===== src/rtl/md_pkg.sv =====
`default_nettype none
// ============================================================================
//  Module      : md_pkg
//  Description : Shared constants for the iterative multiply/divide unit.
//  Revision    : 1.0  initial release
// ============================================================================
package md_pkg;

    // Iteration count equals the operand width (one bit per cycle).
    localparam int ITER = 32;

    localparam logic [1:0] OP_MULTU = 2'b00;
    localparam logic [1:0] OP_MULT  = 2'b01;
    localparam logic [1:0] OP_DIVU  = 2'b10;
    localparam logic [1:0] OP_DIV   = 2'b11;

    localparam logic [1:0] S_IDLE = 2'd0;
    localparam logic [1:0] S_CALC = 2'd1;
    localparam logic [1:0] S_FIX  = 2'd2;

endpackage
`default_nettype wire


===== src/rtl/md_neg.sv =====
`default_nettype none
// ============================================================================
//  Module      : md_neg
//  Description : Conditional two's-complement negate.
//  Revision    : 1.0  initial release
// ============================================================================
module md_neg #(
    parameter int WIDTH = 32
) (
    input  logic             i_en,
    input  logic [WIDTH-1:0] i_din,
    output logic [WIDTH-1:0] o_dout
);

    assign o_dout = i_en ? (~i_din + WIDTH'(1)) : i_din;

endmodule
`default_nettype wire


===== src/rtl/md_unit.sv =====
`default_nettype none
// ============================================================================
//  Module      : md_unit
//  Description : Iterative mult/multu/div/divu unit with HI/LO result pair.
//  Revision    : 1.0  initial release
// ============================================================================
module md_unit
    import md_pkg::*;
#(
    parameter int WIDTH = ITER
) (
    input  logic             clk,
    input  logic             rst,
    input  logic             start,
    input  logic [1:0]       op,
    input  logic [WIDTH-1:0] a,
    input  logic [WIDTH-1:0] b,
    input  logic             hi_we,
    input  logic             lo_we,
    input  logic [WIDTH-1:0] wdata,
    output logic             busy,
    output logic             done,
    output logic [WIDTH-1:0] hi,
    output logic [WIDTH-1:0] lo
);

    localparam int c_cnt_w = $clog2(WIDTH);

    logic [1:0]         r_state;
    logic [c_cnt_w-1:0] r_cnt;
    logic [1:0]         r_op;
    logic               r_sa;
    logic               r_sb;
    logic               r_bzero;
    logic [WIDTH-1:0]   r_araw;
    logic [WIDTH-1:0]   r_opnd;   // multiplicand or divisor
    logic [WIDTH-1:0]   r_acc;    // product upper half or partial remainder
    logic [WIDTH-1:0]   r_low;    // multiplier/product low half, or dividend/quotient
    logic [WIDTH-1:0]   r_hi;
    logic [WIDTH-1:0]   r_lo;
    logic               r_done;

    logic [WIDTH-1:0]   w_a_abs;
    logic [WIDTH-1:0]   w_b_abs;
    logic [WIDTH:0]     w_mul_sum;
    logic [WIDTH:0]     w_shift;
    logic [WIDTH:0]     w_trial;
    logic               w_neg_q;
    logic               w_neg_r;
    logic [2*WIDTH-1:0] w_prod_fix;
    logic [WIDTH-1:0]   w_quo_fix;
    logic [WIDTH-1:0]   w_rem_fix;

    md_neg #(.WIDTH(WIDTH)) u_abs_a (
        .i_en   (op[0] & a[WIDTH-1]),
        .i_din  (a),
        .o_dout (w_a_abs)
    );

    md_neg #(.WIDTH(WIDTH)) u_abs_b (
        .i_en   (op[0] & b[WIDTH-1]),
        .i_din  (b),
        .o_dout (w_b_abs)
    );

    // Unsigned ops latch raw signs too, so gate the sign fix with the signed bit.
    assign w_neg_q = r_op[0] & (r_sa ^ r_sb);
    assign w_neg_r = r_op[0] & r_sa;

    md_neg #(.WIDTH(2*WIDTH)) u_fix_prod (
        .i_en   (w_neg_q),
        .i_din  ({r_acc, r_low}),
        .o_dout (w_prod_fix)
    );

    md_neg #(.WIDTH(WIDTH)) u_fix_quo (
        .i_en   (w_neg_q),
        .i_din  (r_low),
        .o_dout (w_quo_fix)
    );

    md_neg #(.WIDTH(WIDTH)) u_fix_rem (
        .i_en   (w_neg_r),
        .i_din  (r_acc),
        .o_dout (w_rem_fix)
    );

    assign w_mul_sum = {1'b0, r_acc} + (r_low[0] ? {1'b0, r_opnd} : '0);

    // Bit WIDTH of the trial difference is the borrow: set means restore.
    assign w_shift = {r_acc, r_low[WIDTH-1]};
    assign w_trial = w_shift - {1'b0, r_opnd};

    always_ff @(posedge clk) begin
        if (rst) begin
            r_state <= S_IDLE;
            r_cnt   <= '0;
            r_op    <= '0;
            r_sa    <= 1'b0;
            r_sb    <= 1'b0;
            r_bzero <= 1'b0;
            r_araw  <= '0;
            r_opnd  <= '0;
            r_acc   <= '0;
            r_low   <= '0;
            r_hi    <= '0;
            r_lo    <= '0;
            r_done  <= 1'b0;
        end else begin
            r_done <= 1'b0;
            case (r_state)
                S_IDLE: begin
                    if (start) begin
                        r_state <= S_CALC;
                        r_op    <= op;
                        r_sa    <= a[WIDTH-1];
                        r_sb    <= b[WIDTH-1];
                        r_bzero <= (b == '0);
                        r_araw  <= a;
                        r_acc   <= '0;
                        r_cnt   <= c_cnt_w'(WIDTH-1);
                        if (op[1]) begin
                            r_opnd <= w_b_abs;
                            r_low  <= w_a_abs;
                        end else begin
                            r_opnd <= w_a_abs;
                            r_low  <= w_b_abs;
                        end
                    end else begin
                        if (hi_we) r_hi <= wdata;
                        if (lo_we) r_lo <= wdata;
                    end
                end
                S_CALC: begin
                    if (r_op[1]) begin
                        r_acc <= w_trial[WIDTH] ? w_shift[WIDTH-1:0] : w_trial[WIDTH-1:0];
                        r_low <= {r_low[WIDTH-2:0], ~w_trial[WIDTH]};
                    end else begin
                        r_acc <= w_mul_sum[WIDTH:1];
                        r_low <= {w_mul_sum[0], r_low[WIDTH-1:1]};
                    end
                    if (r_cnt == '0) begin
                        r_state <= S_FIX;
                    end else begin
                        r_cnt <= r_cnt - c_cnt_w'(1);
                    end
                end
                S_FIX: begin
                    r_state <= S_IDLE;
                    r_done  <= 1'b1;
                    if (r_op[1]) begin
                        if (r_bzero) begin
                            r_hi <= r_araw;
                            r_lo <= '1;
                        end else begin
                            r_hi <= w_rem_fix;
                            r_lo <= w_quo_fix;
                        end
                    end else begin
                        r_hi <= w_prod_fix[2*WIDTH-1:WIDTH];
                        r_lo <= w_prod_fix[WIDTH-1:0];
                    end
                end
                default: r_state <= S_IDLE;
            endcase
        end
    end

    assign busy = (r_state != S_IDLE);
    assign done = r_done;
    assign hi   = r_hi;
    assign lo   = r_lo;

endmodule
`default_nettype wire


===== config.mk =====
export PLATFORM = ihp-sg13g2
export DESIGN_NAME = md_unit
export DESIGN_NICKNAME = d
export VERILOG_FILES = /design/src/rtl/md_pkg.sv /design/src/rtl/md_neg.sv /design/src/rtl/md_unit.sv
export SDC_FILE = /design/constraint.sdc
export NUM_CORES = 1
export LEC_CHECK = 0
export BUFFER_PORTS_ARGS = -buffer_cell sg13g2_buf_2
export CAP_MARGIN = 25
export CORE_ASPECT_RATIO = 0.9
export CORE_UTILIZATION = 35
export DETAILED_ROUTE_END_ITERATION = 8
export PLACE_DENSITY = 0.48
export SYNTH_ARGS = -nofsm -noshare
export SYNTH_HDL_FRONTEND = slang
export SYNTH_SLANG_ARGS = --single-unit

===== constraint.sdc =====
create_clock -name clk -period 5.6 [get_ports clk]
set_input_delay 0.28 -clock clk [delete_from_list [all_inputs] [get_ports clk]]
set_output_delay 0.28 -clock clk [all_outputs]
set_load 0.1 [all_outputs]

==> impl_metrics.csv, run 1 <==
group,metric,value,unit
run_status,status,"finished, final reports clean",
setup_path,cp.required,5740,ps
placed_design,place.gp.congestion,0.531,
die,core,95600,um^2
global_route,grt_overflow,0,
logic_synthesis,synthTopCellsByArea,"dfrbpq_1, o21ai_1, a21oi_1",
logic_synthesis,ys_ff_latch,204,
clock_network,postCtsSetupBuffers,0,
layout,drive_gt1_share,6.80,%
global_route,grt_max_degree,9,
setup_path,cp.arrival,3540,ps
run,cap_violations,0,
clock_network,ctsHoldBuffers,0,
sta,drv_slew,0,
sta,setup_violations,0,
sta,final.setup.tns,0,ps
global_route,grt_pass1_vias,19745,
routing,dr.pass1.iters,5,
global_route,track_usage,11.1,%
placed_design,portBuffers,168,
logic_synthesis,ys_seq_area_share,29.3,%
sta,relSlewSlack,65.3,%
setup_path,cp_max_fo,8,
setup_path,crit_type,"reg -> reg",
clock_network,root_buffer,"buf_16",
logic_synthesis,synth_top_area_share,29.3,%
die,die_height,331,um
layout,final_nets,3163,
sta,period_minus_slack,3400,ps
pwr,p_leak,3720,nW
logic_synthesis,synth_ff_type,"dfrbpq_1",
routing,via_per_inst,6.38,
placed_design,dpl.hpwl,87.2,mm
pwr,power_density,121,nW/um^2
layout,n_antenna_cell,0,
layout,syn2layout_area_growth,10.8,%
die,start_util,35.6,%
logic_synthesis,synth.avg_cell_area,12.4,um^2
logic_synthesis,synthCells,2749,
routing,remaining_drc_errors,0,
clock_network,cts-htree-levels,2,
routing,drtIter0Drc,1308,
hold_path,min-delay-path-class,"in -> reg",
die,num_tap_cells,0,
die,fp.dieW,364,um
global_route,grt_pass1_wl,152,mm
sta,drv_fanout,0,
die,dieArea,120000,um^2
sta,finClkSkew,13.1,ps
clock_network,cts-buffers-inserted,31,
logic_synthesis,ys_types,32,
routing,num_vias,19533,
logic_synthesis,synth_area,34100,um^2
clock_network,clk_latency,270,ps
routing,wl,104,mm
logic_synthesis,ys_warn_count,1,
logic_synthesis,yosysMostFrequentCell,"nor2_1",
sta,worst_slew_pin_slew,869,ps
placed_design,place_area,36200,um^2
setup_path,end_kind,"register",
clock_network,cts_tree,"done",
sta,hold_viol,0,
logic_synthesis,yosysTopAreaCell,"dfrbpq_1",
logic_synthesis,synth_common_cells,"nor2_1, buf_1, o21ai_1, nand2_1, a21oi_1",
clock_network,cts_resized,0,
clock_network,clkSinkCount,204,
layout,fin_area,37700,um^2
sta,max_freq,294,MHz
clock_network,cts.clk_slew.worst_paths,30,ps
setup_path,start_kind,"register",
clock_network,clk_path_buf_depth,3,
die,num_rows,77,
pwr,peakVddDrop,3090,uV
sta,period_share,60.7,%
routing,routedWlPerCell,34.0,um
global_route,antenna_found_initial,0,
die,boundaryPins,169,
sta,grt_setup_unrepaired,"false",
routing,drtAntennaViolNets,0,
## kinds of logic after synthesis
| family | count (synthesis) | synth area share (%) |
|---|---|---|
| buffers and inverters | 433 | 9.27 |
| xor gates and xnor gates | 210 | 8.95 |
| and+or+nand+nor | 1067 | 26.1 |
| AOI/OAI and AO/OA | 749 | 21.8 |
| DFF | 204 | 29.3 |
| muxes | 85 | 4.53 |
| other | 1 | 0.0213 |
## area by class of cell
type / instances / area [um^2]
multi-input cells: 2111 / 20900
tie cells: 204 / 1480
inverters: 81 / 441
clock buffers: 33 / 1500
clock inverters: 1 / 10.9
flip-flops and latches: 204 / 9990
fillers: 6373 / 57800
repair buffers: 427 / 3400
## cell usage in the layout (no fill, tap or decap), drive strengths merged, types with 82 or more instances in the layout
cell type,n
mux2,85
buf,460
inv,82
tiehi,204
nor3,82
nand2,303
nor2,319
nand2b,91
o21ai,307
xnor2,144
a21oi,270
dfrbpq,204
## where the power goes
| part | total [mW] | internal (mW) | switching [mW] |
|---|---|---|---|
| clock network | 1.36 | 0.859 | 0.501 |
| registers | 2.21 | 2.12 | 0.0934 |
| logic | 0.994 | 0.324 | 0.670 |
## final timing paths
kind                               start                     end  slack [ps]  depth (start not counted)
setup / recovery  r_low[31]$_SDFFE_PP0P_   r_acc[7]$_SDFFE_PP0P_        2200                         17
hold / removal                      a[4]  r_araw[4]$_SDFFE_PP0P_         210                          3
setup reg to reg  r_low[31]$_SDFFE_PP0P_   r_acc[7]$_SDFFE_PP0P_        2200                         17
hold reg to reg    r_cnt[4]$_SDFFE_PP0P_   r_cnt[4]$_SDFFE_PP0P_         290                          1
## routing by layer
layer   global-route usage (%)  share of wire, %  routed length [um]
Metal2                    25.6                49               50700
Metal3                    18.9                47               49100
Metal4                   0.177               3.4                3550
Metal5                   0.310              0.77                 806
## registers in the layout, indices dropped and copies added, names as in the netlist, 2 cells and up
signal / cells
hi: 32
lo: 32
r_acc: 32
r_araw: 31
r_cnt: 5
r_low: 32
r_op: 2
r_opnd: 32
r_state: 2
## through the flow
| step | worst slack, ps | power [mW] | hold WS (ps) | util, % | cells |
|---|---|---|---|---|---|
| after CTS | 2240 | 4.57 | 172 | 39.5 | 3061 |
| final | 2200 | 4.57 | 213 | 39.5 | 3061 |
| after global routing | 1800 | 4.74 | 181 | 39.5 | 3061 |
| after floorplan | 2990 | 2.91 | 261 | - | 2952 |
| after global placement | 2270 | 3.21 | 276 | 37.9 | 3027 |
| after detailed placement | 2240 | 3.21 | 280 | 37.9 | 3027 |
## critical path, stage by stage (launching register included)
cell,delay [ps]
dfrbpq_1,340
nor2b_1,140
a21oi_1,130
o21ai_1,190
o21ai_1,130
nand3_1,140
a21oi_1,320
nor3_1,120
nor4_1,300
a221oi_1,230
a21o_1,170
a21o_1,150
and2_1,150
buf_1,220
buf_1,190
nor3_1,160
xnor2_1,120
o21ai_1,60
Note: power is estimated with default switching activity, not from simulation.
==> run 2, diff against run 1 <==
--- a/config.mk
+++ b/config.mk
@@ -10,7 +10,7 @@
 export CORE_ASPECT_RATIO = 0.9
 export CORE_UTILIZATION = 35
 export DETAILED_ROUTE_END_ITERATION = 8
-export PLACE_DENSITY = 0.48
+export PLACE_DENSITY = 0.5
 export SYNTH_ARGS = -nofsm -noshare
 export SYNTH_HDL_FRONTEND = slang
 export SYNTH_SLANG_ARGS = --single-unit
==> constraint.sdc (replaced) <==
create_clock -name clk -period 2.9 [get_ports clk]
set_input_delay 0.145 -clock clk [delete_from_list [all_inputs] [get_ports clk]]
set_output_delay 0.145 -clock clk [all_outputs]
set_load 0.1 [all_outputs]
==> impl_metrics.csv, run 2 (synthesis gave the netlist of run 1 again) <==
group,metric,value,unit
run_status,status,"finished, final reports clean",
sta,hold_viol,0,
sta,finClkSkew,11.7,ps
clock_network,ctsHoldBuffers,0,
setup_path,cp.arrival,2910,ps
setup_path,cp_slowest_stage_delay,220,ps
die,dieArea,120000,um^2
routing,drtIter0Drc,1336,
routing,routedWlPerCell,33.0,um
sta,drv_slew,0,
clock_network,cts.clk_slew.worst_paths,30,ps
layout,final_nets,3276,
setup_path,start_kind,"register",
clock_network,clk_latency,260,ps
sta,period_share,95.4,%
layout,fin_util,40.8,%
global_route,grt_max_degree,9,
global_route,antenna_found_initial,0,
die,core,95600,um^2
die,die_height,331,um
setup_path,crit_type,"reg -> reg",
placed_design,dpl.hpwl,88.0,mm
sta,max_freq,361,MHz
setup_path,cp.required,3040,ps
sta,worst_slew_pin_slew,552,ps
run,cap_violations,0,
pwr,power_density,229,nW/um^2
global_route,grt_overflow,0,
placed_design,portBuffers,168,
setup_path,cp_max_fo,8,
placed_design,place_inst,3118,
hold_path,min-delay-path-class,"in -> reg",
routing,num_vias,20071,
clock_network,clk_path_buf_depth,3,
die,fp.dieW,364,um
setup_path,reg2reg_setup_slack,130,ps
layout,instances_no_fill,3174,
die,boundaryPins,169,
layout,n_antenna_cell,0,
clock_network,root_buffer,"buf_16",
layout,final_common_cell,"buf_1",
setup_path,crit_family,"simple AND/OR/NAND/NOR gates",
pwr,power,8.91,mW
global_route,track_usage,11.0,%
die,num_tap_cells,0,
pwr,peakVddDrop,6080,uV
setup_path,crit_chain,"buf_4 -> a21o_1 -> nor3_1 -> nand3b_1 -> nand2b_1 -> buf_1 -> nand2_1 -> a221oi_1 -> or4_1 -> buf_2 -> o21ai_1 -> a221oi_1 -> buf_2 -> a21oi_1 -> a221oi_1 -> nor2_1 -> or4_1 -> and4_1 -> or4_1",
sta,grt_setup_unrepaired,"true",
die,start_util,35.6,%
setup_path,worst_path_max_delay_cell,"a221oi_1",
setup_path,path_buf_inv,4,
die,num_rows,77,
setup_path,end_kind,"register",
routing,remaining_drc_errors,0,
placed_design,pre_cts_slack,-20.5,ps
clock_network,cts-htree-levels,2,
sta,period_minus_slack,2770,ps
placed_design,place.gp.congestion,0.539,
routing,via_per_inst,6.32,
clock_network,clkSinkCount,204,
pwr,p_leak,3660,nW
sta,setup_ws,133,ps
layout,final_cell_mix,"buf_1, nor2_1, o21ai_1",
routing,wl,105,mm
clock_network,cts_tree,"done",
layout,drive_gt1_share,8.48,%
clock_network,cts-buffers-inserted,31,
sta,drv_fanout,0,
sta,whs,78.6,ps
global_route,grt_pass1_vias,19989,
routing,drtAntennaViolNets,0,
layout,syn2layout_area_growth,14.3,%
routing,dr.pass1.iters,5,
sta,relSlewSlack,78.0,%
global_route,grt_pass1_wl,152,mm
sta,setup_violations,0,
run 2: cell count changes in the layout (fill, tap and decap cells not counted), sizes merged:
| cell | delta |
|---|---|
| buf | +113 |
run 2: repair_timing:
item	CTS	global route
pin swaps	2	25
setup endpoints to repair	1	55
setup buffers	0	22
gates resized for setup	0	40
run 2: power breakdown:
group	switching [mW]	internal [mW]
sequential	0.170	4.09
clock	0.959	1.66
combinational	1.33	0.693
total	2.46	6.45
run 2: metal layers:
layer	vias up	share of wire [%]	routed length [um]	global-route usage (%)
Metal5	-	0.20	213	0.0511
Metal4	12	3.6	3730	0.138
Metal3	627	48	50200	19.2
Metal2	9362	48	50500	25.2
Metal1	10070	-	-	-
run 2: cell type report:
cell class                      instances  area, um^2
Fill cell                            6338       56600
Multi-Input combinational cell       2111       21000
Sequential cell                       204       10000
Timing Repair Buffer                  540        4460
Inverter                               81         454
Clock buffer                           33        1500
Tie cell                              204        1480
Clock inverter                          1        10.9
run 2: path summary, 6_finish.rpt:
kind | startpoint | end | cells after the start
worst max-delay path | r_opnd[12]$_SDFFE_PP0P_ | r_acc[28]$_SDFFE_PP0P_ | 19
worst min-delay path | rst | r_acc[24]$_SDFFE_PP0P_ | 2
worst max register to register | r_opnd[12]$_SDFFE_PP0P_ | r_acc[28]$_SDFFE_PP0P_ | 19
worst min register to register | r_cnt[4]$_SDFFE_PP0P_ | r_cnt[4]$_SDFFE_PP0P_ | 1
run 2: worst register-to-register path, delay by kind of cell (launching register included):
family / cells / stage delay [ps]
buf+inv: 4 / 440
simple gates: 9 / 1210
flops: 1 / 180
compound gates: 6 / 810
run 2: through the flow:
| step | TNS (ps) | area [um^2] |
|---|---|---|
| floorplan | 0 | 35500 |
| global placement | 0 | 37000 |
| detailed placement | -20.5 | 37000 |
| CTS | 0 | 38600 |
| global route | -122 | 38900 |
| finish | 0 | 38900 |
